## config.mk

```make
export PLATFORM = ihp-sg13g2
export DESIGN_NAME = line_follow_ctrl
export DESIGN_NICKNAME = d
export VERILOG_FILES = /design/src/rtl/line_ctrl_pkg.sv /design/src/rtl/pwm_gen.sv /design/src/rtl/line_follow_ctrl.sv
export SDC_FILE = /design/constraint.sdc
export NUM_CORES = 1
export LEC_CHECK = 0
export BUFFER_PORTS_ARGS = -buffer_cell sg13g2_buf_2
export CAP_MARGIN = 10
export CORE_UTILIZATION = 42
export CTS_BUF_LIST = sg13g2_buf_2 sg13g2_buf_4 sg13g2_buf_8
export DETAILED_ROUTE_END_ITERATION = 8
export PLACE_DENSITY_LB_ADDON = 0.15
export SKIP_CTS_REPAIR_TIMING = 1
export SYNTH_ARGS = -nofsm -noshare
export SYNTH_HDL_FRONTEND = slang
export SYNTH_SLANG_ARGS = --single-unit
```

## constraint.sdc

```tcl
create_clock -name clk -period 1.3 [get_ports clk]
set_clock_uncertainty 0.05 [all_clocks]
set_input_delay 0.325 -clock clk [delete_from_list [all_inputs] [get_ports clk]]
set_output_delay 0.325 -clock clk [all_outputs]
set_load 0.005 [all_outputs]
```

## src/rtl/line_ctrl_pkg.sv

```systemverilog
// Shared types and constants for the line-following motor controller.
// The duty helper limits a signed duty request to the PWM range.
package line_ctrl_pkg;

   typedef enum logic [1:0] {
      ST_IDLE  = 2'd0,
      ST_TRACK = 2'd1,
      ST_COAST = 2'd2,
      ST_STOP  = 2'd3
   } state_t;

   typedef logic signed [11:0] err_t;

   localparam int DUTY_W = 12;

   function automatic logic [DUTY_W-1:0] clamp_duty(input logic signed [12:0] val,
                                                    input int max_duty);
      if (val[12]) return '0;
      else if (int'(val) > max_duty) return DUTY_W'(max_duty);
      else return val[DUTY_W-1:0];
   endfunction

endpackage

```

## src/rtl/pwm_gen.sv

```systemverilog
// Free-running PWM counter with shadowed duties for both motor channels.
// New duties take effect only at the period boundary so no pulse is cut short.
module pwm_gen
   import line_ctrl_pkg::*;
#(
   parameter int PWM_PERIOD = 1000
) (
   input  logic              clk,
   input  logic              rst,
   input  logic              en,
   input  logic [DUTY_W-1:0] duty_left,
   input  logic [DUTY_W-1:0] duty_right,
   output logic              pwm_left,
   output logic              pwm_right
);

   logic [DUTY_W-1:0] cnt;
   logic [DUTY_W-1:0] act_left;
   logic [DUTY_W-1:0] act_right;
   logic              wrap;

   assign wrap = (cnt == DUTY_W'(PWM_PERIOD - 1));

   always_ff @(posedge clk) begin
      if (rst) begin
         cnt       <= '0;
         act_left  <= '0;
         act_right <= '0;
      end else if (wrap) begin
         cnt       <= '0;
         act_left  <= duty_left;
         act_right <= duty_right;
      end else begin
         cnt <= cnt + 1'b1;
      end
   end

   assign pwm_left  = en & (cnt < act_left);
   assign pwm_right = en & (cnt < act_right);

endmodule

```

## src/rtl/line_follow_ctrl.sv

```systemverilog
// Steers a two-motor robot from per-frame line centroids: proportional
// differential drive, coast through brief line loss, stop after sustained loss.
module line_follow_ctrl
   import line_ctrl_pkg::*;
#(
   parameter int IMG_W       = 640,
   parameter int PWM_PERIOD  = 1000,
   parameter int BASE_DUTY   = 600,
   parameter int KP_SHIFT    = 1,
   parameter int DEADBAND    = 8,
   parameter int LOST_FRAMES = 8
) (
   input  logic               clk,
   input  logic               rst,
   input  logic               enable,
   input  logic               frame_done,
   input  logic [10:0]        centroid_x,
   input  logic               line_valid,
   input  logic               line_lost,
   output logic               pwm_left,
   output logic               pwm_right,
   output logic               motor_en,
   output logic [1:0]         state_o,
   output logic signed [11:0] steer_err
);

   localparam int HALF_W = IMG_W / 2;
   localparam int LCNT_W = $clog2(LOST_FRAMES + 1);
   localparam logic [LCNT_W-1:0] LOST_MAX = LCNT_W'(LOST_FRAMES);

   state_t             state, state_nxt;
   logic [LCNT_W-1:0]  lost_cnt, lost_nxt, lost_inc;
   logic               good_frame, lost_frame, load_err;
   err_t               err_raw, err_db, err_shr;
   logic [12:0]        err_abs;
   logic signed [12:0] err_ext, base_s, sum_left, sum_right;
   logic [DUTY_W-1:0]  tgt_left, tgt_right;

   // frame_done is a one-cycle strobe with no backpressure: the centroid,
   // line_valid and line_lost are consumed on exactly the cycle it is high.
   assign good_frame = frame_done & line_valid & ~line_lost;
   assign lost_frame = frame_done & ~good_frame;

   always_comb begin
      err_raw   = err_t'({1'b0, centroid_x} - 12'(HALF_W));
      err_abs   = err_raw[11] ? (~{err_raw[11], err_raw} + 13'd1) : {1'b0, err_raw};
      err_db    = (int'(err_abs) < DEADBAND) ? '0 : err_raw;
      err_shr   = err_db >>> KP_SHIFT;
      err_ext   = {err_shr[11], err_shr};
      base_s    = 13'(BASE_DUTY);
      sum_left  = base_s + err_ext;
      sum_right = base_s - err_ext;
   end

   always_ff @(posedge clk) begin
      if (rst) state <= ST_IDLE;
      else     state <= state_nxt;
   end

   always_comb begin
      state_nxt = state;
      lost_nxt  = lost_cnt;
      load_err  = 1'b0;
      lost_inc  = (lost_cnt < LOST_MAX) ? lost_cnt + 1'b1 : lost_cnt;
      case (state)
         ST_IDLE: begin
            if (enable) state_nxt = ST_TRACK;
         end
         ST_TRACK, ST_COAST: begin
            if (good_frame) begin
               load_err  = 1'b1;
               lost_nxt  = '0;
               state_nxt = ST_TRACK;
            end else if (lost_frame) begin
               // the frame that drops TRACK into COAST counts as the first loss
               lost_nxt  = lost_inc;
               state_nxt = (lost_inc >= LOST_MAX) ? ST_STOP : ST_COAST;
            end
         end
         ST_STOP: begin
            if (good_frame) begin
               load_err  = 1'b1;
               lost_nxt  = '0;
               state_nxt = ST_TRACK;
            end
         end
         default: state_nxt = ST_IDLE;
      endcase
      if (!enable) begin
         state_nxt = ST_IDLE;
         lost_nxt  = '0;
         load_err  = 1'b0;
      end
   end

   always_ff @(posedge clk) begin
      if (rst) begin
         lost_cnt  <= '0;
         steer_err <= '0;
         tgt_left  <= '0;
         tgt_right <= '0;
      end else begin
         lost_cnt <= lost_nxt;
         if (load_err) begin
            steer_err <= err_db;
            tgt_left  <= clamp_duty(sum_left, PWM_PERIOD);
            tgt_right <= clamp_duty(sum_right, PWM_PERIOD);
         end else if (state_nxt == ST_IDLE || state_nxt == ST_STOP) begin
            tgt_left  <= '0;
            tgt_right <= '0;
         end
      end
   end

   assign state_o  = state;
   assign motor_en = (state == ST_TRACK) || (state == ST_COAST);

   pwm_gen #(
      .PWM_PERIOD(PWM_PERIOD)
   ) u_pwm (
      .clk       (clk),
      .rst       (rst),
      .en        (motor_en),
      .duty_left (tgt_left),
      .duty_right(tgt_right),
      .pwm_left  (pwm_left),
      .pwm_right (pwm_right)
   );

endmodule

```

==> results of run 1 <==
==> cells in the mapped netlist (8+ instances only) <==
cell type	instances	area (um^2)
a21oi_1	48	435
a22oi_1	8	86.8
and2_1	11	99.8
buf_1	16	116
buf_2	15	136
buf_4	9	131
dfrbpq_1	70	3430
inv_1	26	142
nand2_1	77	559
nand2b_1	17	154
nand3_1	17	154
nand4_1	10	109
nor2_1	29	210
nor2b_1	9	81.6
o21ai_1	40	363
xnor2_1	11	160
xor2_1	12	174
==> power groups by stage <==
stage	clock, W	sequential [W]	combinational (W)
floorplan	0	0.00297	0.000158
global placement	0	0.00297	0.000225
detailed placement	0	0.00297	0.000228
CTS	0.00162	0.00294	0.000228
global route	0.00172	0.00294	0.000266
finish	0.00157	0.00295	0.000237
==> cell families after synthesis <==
logic type | after synthesis | synth area share
AOI/OAI and AO/OA | 109 | 0.148
xor gates and xnor gates | 23 | 0.0467
buffers and inverters | 67 | 0.0767
DFF | 70 | 0.480
other | 1 | 0.00102
and+or+nand+nor | 204 | 0.247
==> final timing paths <==
kind                               startpoint           end  slack [ns]  cells past startpoint
worst max-delay path             u_pwm.cnt[1]      pwm_left       -0.30                      6
worst min-delay path            centroid_x[0]  steer_err[0]        0.16                      3
worst max register to register     state_o[0]  steer_err[4]        0.07                      8
worst min register to register   tgt_right[7]  tgt_right[7]        0.23                      2
==> final cells by class <==
type                       instances  area [um^2]  share of cell area
sequential                        70         3440               0.396
inverter                          26          142              0.0163
clock inverter                    10         54.4             0.00626
tie                               70          508              0.0584
clock buffer                      17          392              0.0451
multi-input combinational        336         3170               0.365
timing repair buffer             107          987               0.113
==> metal layers <==
metal   track usage  routed length (um)  vias up
Metal4            0                 283        0
Metal3        0.105                5420       59
Metal2        0.174                7150     1529
Metal1            -                   -     1887
Metal5            0                   0        -
==> stage by stage <==
step / util / std cells
finish: 0.520 / 636
global route: 0.520 / 636
CTS: 0.517 / 633
detailed placement: 0.490 / 606
global placement: 0.490 / 606
floorplan: - / 543
==> worst max-delay path, cell delays in order, from the launching register on <==
cell and delay [ns]:
dfrbpq_2 0.20, nor2b_1 0.08, o21ai_1 0.12, a221oi_1 0.13
o21ai_1 0.11, and4_1 0.18, buf_2 0.08
==> registers in the layout (all words and copies together) (netlist names) <==
register / flops
tgt_left: 10
u_pwm.act_left: 10
tgt_right: 10
lost_cnt: 4
u_pwm.act_right: 10
steer_err: 12
state_o: 2
u_pwm.cnt: 12
==> results.py, run 1 <==
metrics = {
    "placed_design": {
        "preCtsSetupSlack_ns": -0.0373,
        "postPlaceCellArea_um2": 8190,
        "dpl.hpwl_um": 10200,
        "portBuffers": 33,
        "gp_congestion": 0.489,
    },
    "timing": {
        "tightest_slew_ns": 0.250,
        "fin_crit_sh": 1.23,
        "maxSlewViolCount": 0,
        "whs_ns": 0.159,
        "max_freq_ghz": 0.623,
        "fin_crit_ns": 1.60,
        "setup_ws_ns": -0.304,
        "finalSetupTns_ns": -0.605,
        "worst_slew_margin_rel": 0.900,
        "rsz0062_at_grt": "yes",
        "setup_viol": 2,
        "drv_fanout": 1,
        "final_hold_viol_count": 0,
    },
    "finish": {
        "stdcell_area_um2": 8700,
        "final_layout_size_suffix_gt1_frac": 0.135,
        "nets": 645,
        "layout_commonest_cell": "nand2_1",
        "num-fill-cells": 1000,
        "syn2layout_area_growth_pct": 21.6,
        "n_antenna_cell": 0,
        "layout_common_cells": "nand2_1, tiehi, dfrbpq_1, buf_1, a21oi_1",
    },
    "global_routing": {
        "grt_max_degree": 17,
        "grtUsageTotal": 0.0680,
        "first_global_vias": 3541,
        "grt_antenna_before_repair": 0,
        "grt_pass1_wl_um": 21000,
        "overflow": 0,
    },
    "cts": {
        "h-tree-depth": 4,
        "clkTransAtPathRegs_ns": 0.04,
        "clock_path_buffers": 2,
        "cts_tree": "built",
        "cts_sinks": 70,
        "cts_made_buffers": 17,
        "clk_latency_ns": 0.33,
        "cts-root-buf": "buf_4",
    },
    "drt": {
        "dr.pass1.iters": 4,
        "vias": 3475,
        "drtIter0Drc": 178,
        "via_per_inst": 5.46,
        "ant_nets": 0,
        "post_drt_wl_per_cell_um": 20.2,
        "wirelength_um": 12900,
        "drcViolationCount": 0,
    },
    "worst_setup_path": {
        "cp-end-kind": "primary output",
        "cp.required_ns": 0.93,
        "cp_max_fo": 5,
        "cp-start-kind": "flip-flop",
        "crit_type": "reg2out",
        "cp.arrival_ns": 1.23,
    },
    "outcome": {
        "failed_checks": "fanout limit, setup timing",
        "status": "finished with violations",
    },
    "yosys": {
        "synth_cells": 474,
        "ys.warnings.count": 1,
        "synthesis.area_um2": 7150,
        "yosysSeqAreaShare": 0.480,
        "synth_cell_type_count": 31,
        "avgSynthCellArea_um2": 15.1,
        "synth-seq-cells": 70,
        "synth-main-ff-cell": "dfrbpq_1",
    },
    "power": {
        "p_int_w": 0.00398,
        "total_power_w": 0.00475,
        "pwr_density_cell_nw_per_um2": 547,
        "seqPwrFrac": 0.620,
        "p_comb_frac": 0.050,
        "p_sw_w": 0.000773,
        "p_sw_frac": 0.163,
        "clockPowerShare": 0.331,
        "cellLeakagePower_nw": 534,
        "peakVddDrop_mv": 12.6,
    },
    "floorplanning": {
        "dieArea_um2": 27400,
        "rows": 34,
        "core_area_um2": 16700,
        "die_width_um": 165,
        "floorplan.initialDensity": 0.428,
        "tap_cells": 0,
        "die_height_um": 165,
        "io_pins": 34,
    },
    "flow_run": {
        "drv_cap": 0,
    },
    "min_path": {
        "hold_path.class": "in2reg",
    },
}
Power figures use the tool's default switching activity.
==> inputs of run 2 (changes only) <==
--- a/config.mk
+++ b/config.mk
@@ -5,6 +5,7 @@
 export SDC_FILE = /design/constraint.sdc
 export NUM_CORES = 1
 export LEC_CHECK = 0
+export ABC_AREA = 1
 export BUFFER_PORTS_ARGS = -buffer_cell sg13g2_buf_2
 export CAP_MARGIN = 10
 export CORE_UTILIZATION = 42
==> run 2 against run 1 <==
The run still ends with fanout limit, setup timing unresolved. Clock power about the same. Via count grew 5.5%. Largest cell class unchanged. Sequential cell count did not move. Cell area increased by 7.2%. Synthesized cell count rose by 0.42%. Utilization increased by 7.0 points. Register-to-register slack worse by 0.08 ns. Non-clock buffer count grew 62. Die area fell by 3.9%.
==> results.py, run 2 <==
metrics = {
    "global_routing": {
        "grt_pass1_wl_um": 21300,
        "overflow": 0,
        "grt_max_degree": 17,
        "grt_antenna_before_repair": 0,
        "first_global_vias": 3765,
        "grtUsageTotal": 0.0700,
    },
    "yosys": {
        "yosysSeqAreaShare": 0.505,
        "ys.warnings.count": 1,
        "yosys-top-cells-count": "nand2_1, dfrbpq_1, a21oi_1, inv_1, o21ai_1",
        "synth_top_area_cell": "dfrbpq_1",
        "synth.most_common_cell": "nand2_1",
        "synth_cell_type_count": 28,
        "avgSynthCellArea_um2": 14.3,
        "synth-main-ff-cell": "dfrbpq_1",
        "synthesis.area_um2": 6790,
        "synth.area.top_cells": "dfrbpq_1, a21oi_1, nand2_1",
        "synth_top_area_frac": 0.505,
        "synth-seq-cells": 70,
        "synth_cells": 476,
    },
    "drt": {
        "ant_nets": 0,
        "drcViolationCount": 0,
        "dr.pass1.iters": 4,
        "drtIter0Drc": 148,
        "vias": 3666,
        "post_drt_wl_per_cell_um": 18.1,
        "via_per_inst": 5.07,
        "wirelength_um": 13100,
    },
    "finish": {
        "fin_util": 0.590,
        "nets": 732,
        "layout_commonest_cell": "buf_1",
        "n_antenna_cell": 0,
        "syn2layout_area_growth_pct": 37.3,
        "layout_common_cells": "buf_1, tiehi, inv_1, dfrbpq_1, nand2_1",
        "top_regs": "steer_err x12, u_pwm.cnt x12",
        "final_layout_size_suffix_gt1_frac": 0.202,
        "num-fill-cells": 885,
    },
    "floorplanning": {
        "rows": 33,
        "io_pins": 34,
        "die_height_um": 162,
        "tap_cells": 0,
        "core_area_um2": 15800,
        "dieArea_um2": 26300,
        "die_width_um": 162,
        "floorplan.initialDensity": 0.430,
    },
    "cts": {
        "clk_latency_ns": 0.33,
        "cts-root-buf": "buf_4",
        "cts_sinks": 70,
        "h-tree-depth": 4,
        "cts_made_buffers": 17,
        "clkTransAtPathRegs_ns": 0.03,
        "clock_path_buffers": 2,
        "cts_tree": "built",
    },
    "worst_setup_path": {
        "rr_startpoint": "u_pwm.cnt[0]",
        "reg2regPathDepth": 14,
        "cp.required_ns": 0.93,
        "cp-end-kind": "primary output",
        "cp-start-kind": "flip-flop",
        "r2r_slack_ns": -0.01,
        "r2r-end": "u_pwm.cnt[11]",
        "cp.arrival_ns": 1.33,
        "crit_type": "reg2out",
        "cp_max_fo": 3,
    },
    "timing": {
        "drv_fanout": 1,
        "maxSlewViolCount": 0,
        "fin_crit_sh": 1.31,
        "tightest_slew_ns": 0.288,
        "final_hold_viol_count": 0,
        "fin_crit_ns": 1.71,
        "worst_slew_margin_rel": 0.885,
        "rsz0062_at_grt": "yes",
        "setup_viol": 23,
        "max_freq_ghz": 0.586,
        "whs_ns": 0.196,
        "setup_ws_ns": -0.406,
    },
    "power": {
        "peakVddDrop_mv": 6.69,
        "total_power_w": 0.00490,
        "pwr_density_cell_nw_per_um2": 525,
        "cellLeakagePower_nw": 451,
    },
    "min_path": {
        "hold_path.class": "in2reg",
        "hold_depth": 4,
        "min_from": "enable",
        "min_to": "state_o[0]",
    },
    "placed_design": {
        "dpl.hpwl_um": 10400,
        "gp_congestion": 0.490,
        "portBuffers": 33,
    },
    "outcome": {
        "failed_checks": "fanout limit, setup timing",
        "status": "finished with violations",
    },
    "flow_run": {
        "drv_cap": 0,
    },
}
[run 2: changes by cell type after synthesis, moves of 7 or more]
| cell | before | now |
|---|---|---|
| nand2_2 | 0 | 13 |
| a21oi_1 | 48 | 66 |
| nor2_1 | 29 | 39 |
| inv_1 | 26 | 63 |
| buf_2 | 15 | 0 |
| and2_1 | 11 | 3 |
| nor3_1 | 6 | 18 |
| xor2_1 | 12 | 0 |
| nand2b_1 | 17 | 1 |
| and4_1 | 7 | 0 |
| buf_4 | 9 | 0 |
[run 2: critical path: stages (launching register included)]
cell,delay (ns)
dfrbpq_2,0.20
buf_2,0.09
nand2_1,0.06
nand3_1,0.06
nand2_1,0.06
a22oi_1,0.10
o21ai_1,0.10
a221oi_1,0.18
nor3_2,0.08
buf_2,0.08
[run 2: per-stage QoR]
stage	cells	setup slack, ns	setup TNS (ns)	instance area [um^2]
5_1_grt	723	-0.539	-6.42	9320
6_report	723	-0.406	-4.12	9320
3_3_place_gp	681	-0.450	-8.89	8450
2_1_floorplan	545	-0.348	-5.55	7340
3_5_place_dp	681	-0.506	-10.07	8450
4_1_cts	708	-0.443	-2.97	8900
[run 2: routing by layer]
layer / GRT usage / share of wire / wire length [um]
Metal2: 0.174 / 0.53 / 6980
Metal4: 0.00362 / 0.048 / 626
Metal5: 0 / 0 / 0
Metal3: 0.110 / 0.42 / 5470
[run 2: cells by family (layout without fill, tap and decap cells)]
| group | Yosys count | after routing | share of synthesized area |
|---|---|---|---|
| AND/OR/NAND/NOR | 183 | 183 | 0.223 |
| AO/OA/AOI/OAI | 130 | 130 | 0.180 |
| buffers and inverters | 87 | 265 | 0.0801 |
| flip-flops | 70 | 70 | 0.505 |
| XOR/XNOR | 5 | 5 | 0.0107 |
| other | 1 | 70 | 0.00107 |
[run 2: final cells by class]
type	count	area [um^2]	area share
Inverter	69	430	0.0461
Timing Repair Buffer	169	1520	0.163
Clock buffer	17	392	0.0420
Multi-Input combinational cell	318	2990	0.320
Tie cell	70	508	0.0545
Clock inverter	10	54.4	0.00584
Sequential cell	70	3440	0.369
[run 2: worst max-delay path by stage]
stage / cells after the start / slack [ns] / start / end
floorplan: 17 / -0.35 / centroid_x[10] / tgt_right[6]
finish: 9 / -0.41 / u_pwm.cnt[1] / pwm_right
global route: 9 / -0.54 / u_pwm.cnt[1] / pwm_right
detailed placement: 17 / -0.51 / centroid_x[10] / tgt_left[6]
global placement: 18 / -0.45 / centroid_x[2] / tgt_left[6]
CTS: 10 / -0.44 / u_pwm.cnt[1] / pwm_right
[run 2: report_power, final]
group | internal (W) | total [W] | switching (W)
combinational | 0.000175 | 0.000402 | 0.000227
sequential | 0.00294 | 0.00294 | 0.00000861
clock | 0.000949 | 0.00155 | 0.000601
total | 0.00406 | 0.00490 | 0.000837
==> inputs of run 3 (changes only) <==
--- a/config.mk
+++ b/config.mk
@@ -5,7 +5,6 @@
 export SDC_FILE = /design/constraint.sdc
 export NUM_CORES = 1
 export LEC_CHECK = 0
-export ABC_AREA = 1
 export BUFFER_PORTS_ARGS = -buffer_cell sg13g2_buf_2
 export CAP_MARGIN = 10
 export CORE_UTILIZATION = 42
==> constraint.sdc (replaced) <==
create_clock -name clk -period 1.3 [get_ports clk]
set_clock_uncertainty 0.05 [all_clocks]
set_input_delay 0.325 -clock clk [delete_from_list [all_inputs] [get_ports clk]]
set_output_delay 0.325 -clock clk [all_outputs]
set_load 0.1 [all_outputs]
==> run 3 against run 2 <==
The flow still finishes with violations (fanout limit, setup timing). Sequential share of layout area increased by 1.9 points. Critical endpoint is now pwm_left. First-iteration DRC count decreased by 18%. Cell area decreased by 4.7%. Utilization decreased by 5.9 points. Total power decreased by 2.4%. Global-route usage decreased by 0.25 points. Register-to-register slack improved by 0.10 ns. Combinational power decreased by 32%. Via count decreased by 4.6%. Wire length decreased by 3.7%. Sequential power about the same. Critical path type unchanged.
==> results.py, run 3 (synthesis gave the netlist of run 1 again) <==
metrics = {
    "timing": {
        "finalSetupTns_ns": -0.649,
        "fin_crit_ns": 1.64,
        "setup_viol": 2,
        "fin_crit_sh": 1.26,
        "tightest_slew_ns": 0.218,
        "whs_ns": 0.149,
        "maxSlewViolCount": 0,
        "worst_slew_margin_rel": 0.913,
        "rsz0062_at_grt": "yes",
        "final_hold_viol_count": 0,
        "max_freq_ghz": 0.611,
        "setup_ws_ns": -0.336,
        "drv_fanout": 1,
    },
    "worst_setup_path": {
        "cp.required_ns": 0.93,
        "cp_max_fo": 5,
        "cp.arrival_ns": 1.26,
        "path_cells": "nor2b_1 > o21ai_1 > a221oi_1 > o21ai_1 > and4_2 > buf_16",
        "path_buf_inv": 1,
        "crit_type": "reg2out",
        "r2r_slack_ns": 0.09,
        "crit_top_cell": "o21ai_1",
        "cp-end-kind": "primary output",
        "cp_top_family": "compound AO/OA/AOI/OAI gates",
        "cpMaxStageDelayCell": "and4_2",
        "slowest_delay_ns": 0.21,
        "cp-start-kind": "flip-flop",
    },
    "floorplanning": {
        "rows": 34,
        "die_width_um": 165,
        "dieArea_um2": 27400,
        "io_pins": 34,
        "tap_cells": 0,
        "floorplan.initialDensity": 0.428,
        "die_height_um": 165,
        "core_area_um2": 16700,
    },
    "min_path": {
        "hold_path.class": "in2reg",
    },
    "global_routing": {
        "overflow": 0,
        "first_global_vias": 3629,
        "grt_max_degree": 17,
        "grt_pass1_wl_um": 21000,
        "grt_antenna_before_repair": 0,
        "grtUsageTotal": 0.0675,
    },
    "finish": {
        "syn2layout_area_growth_pct": 24.2,
        "top_regs": "steer_err x12, u_pwm.cnt x12",
        "layout_common_cells": "nand2_1, tiehi, dfrbpq_1, buf_1, a21oi_1",
        "n_antenna_cell": 0,
        "final_layout_size_suffix_gt1_frac": 0.138,
        "nets": 654,
        "layout_commonest_cell": "nand2_1",
    },
    "drt": {
        "vias": 3497,
        "ant_nets": 0,
        "via_per_inst": 5.42,
        "dr.pass1.iters": 4,
        "post_drt_wl_per_cell_um": 19.5,
        "drtIter0Drc": 122,
        "wirelength_um": 12600,
        "drcViolationCount": 0,
    },
    "power": {
        "total_power_w": 0.00478,
        "peakVddDrop_mv": 4.48,
        "cellLeakagePower_nw": 525,
        "pwr_density_cell_nw_per_um2": 538,
    },
    "placed_design": {
        "dpl.hpwl_um": 9990,
        "portBuffers": 33,
        "gp_congestion": 0.491,
    },
    "outcome": {
        "failed_checks": "fanout limit, setup timing",
        "status": "finished with violations",
    },
    "cts": {
        "cts_made_buffers": 17,
        "cts-root-buf": "buf_4",
        "clkTransAtPathRegs_ns": 0.04,
        "cts_tree": "built",
        "clock_path_buffers": 2,
        "h-tree-depth": 4,
        "cts_sinks": 70,
        "clk_latency_ns": 0.33,
    },
    "flow_run": {
        "drv_cap": 0,
    },
}
## run 3: changes by cell type in the layout (fill, tap and decap cells not counted), moves of 10 or more
cell / change
nand2b_1: +16
buf_1: -54
nand2_1: +17
nor2_2: -14
nand2_2: -28
xor2_1: +12
a21oi_2: -10
inv_1: -33
nor3_1: -10
## run 3: through the flow
stage / setup WS, ns / util / std cells / cell area (um^2)
after CTS: -0.411 / 0.526 / 642 / 8790
after detailed placement: -0.0620 / 0.499 / 615 / 8340
after floorplan: -0.781 / - / 543 / 7690
final: -0.336 / 0.531 / 645 / 8880
after global routing: -0.460 / 0.531 / 645 / 8880
after global placement: -0.0372 / 0.499 / 615 / 8340
## run 3: area by class of cell
cell class / instances / area, um^2
clock buffers: 17 / 392
repair buffers: 116 / 1160
fillers: 994 / 7840
flip-flops and latches: 70 / 3440
multi-input cells: 336 / 3180
clock inverters: 10 / 54.4
tie cells: 70 / 508
inverters: 26 / 142
## run 3: where the power goes
| group | total, W | switching, W | internal (W) |
|---|---|---|---|
| Combinational | 0.000273 | 0.000167 | 0.000106 |
| Clock | 0.00157 | 0.000616 | 0.000949 |
| Sequential | 0.00294 | 0.00000871 | 0.00294 |
## run 3: tightest hold or removal path, cell delays in order
cell and delay, ns:
buf_2 0.08, nand3_1 0.04, a21oi_1 0.05
## run 3: worst paths after layout
path	start	end	cells past startpoint
max	u_pwm.cnt[1]	pwm_left	6
max reg2reg	u_pwm.cnt[1]	u_pwm.cnt[9]	6
min	centroid_x[4]	steer_err[4]	3
min reg2reg	tgt_right[2]	tgt_right[2]	2
## run 3: metal layers
layer	up-vias	routed length, um	part of all wire	GRT usage
Metal5	-	0	0	0
Metal3	39	5340	0.42	0.104
Metal1	1909	-	-	-
Metal4	0	157	0.012	0
Metal2	1549	7100	0.56	0.174
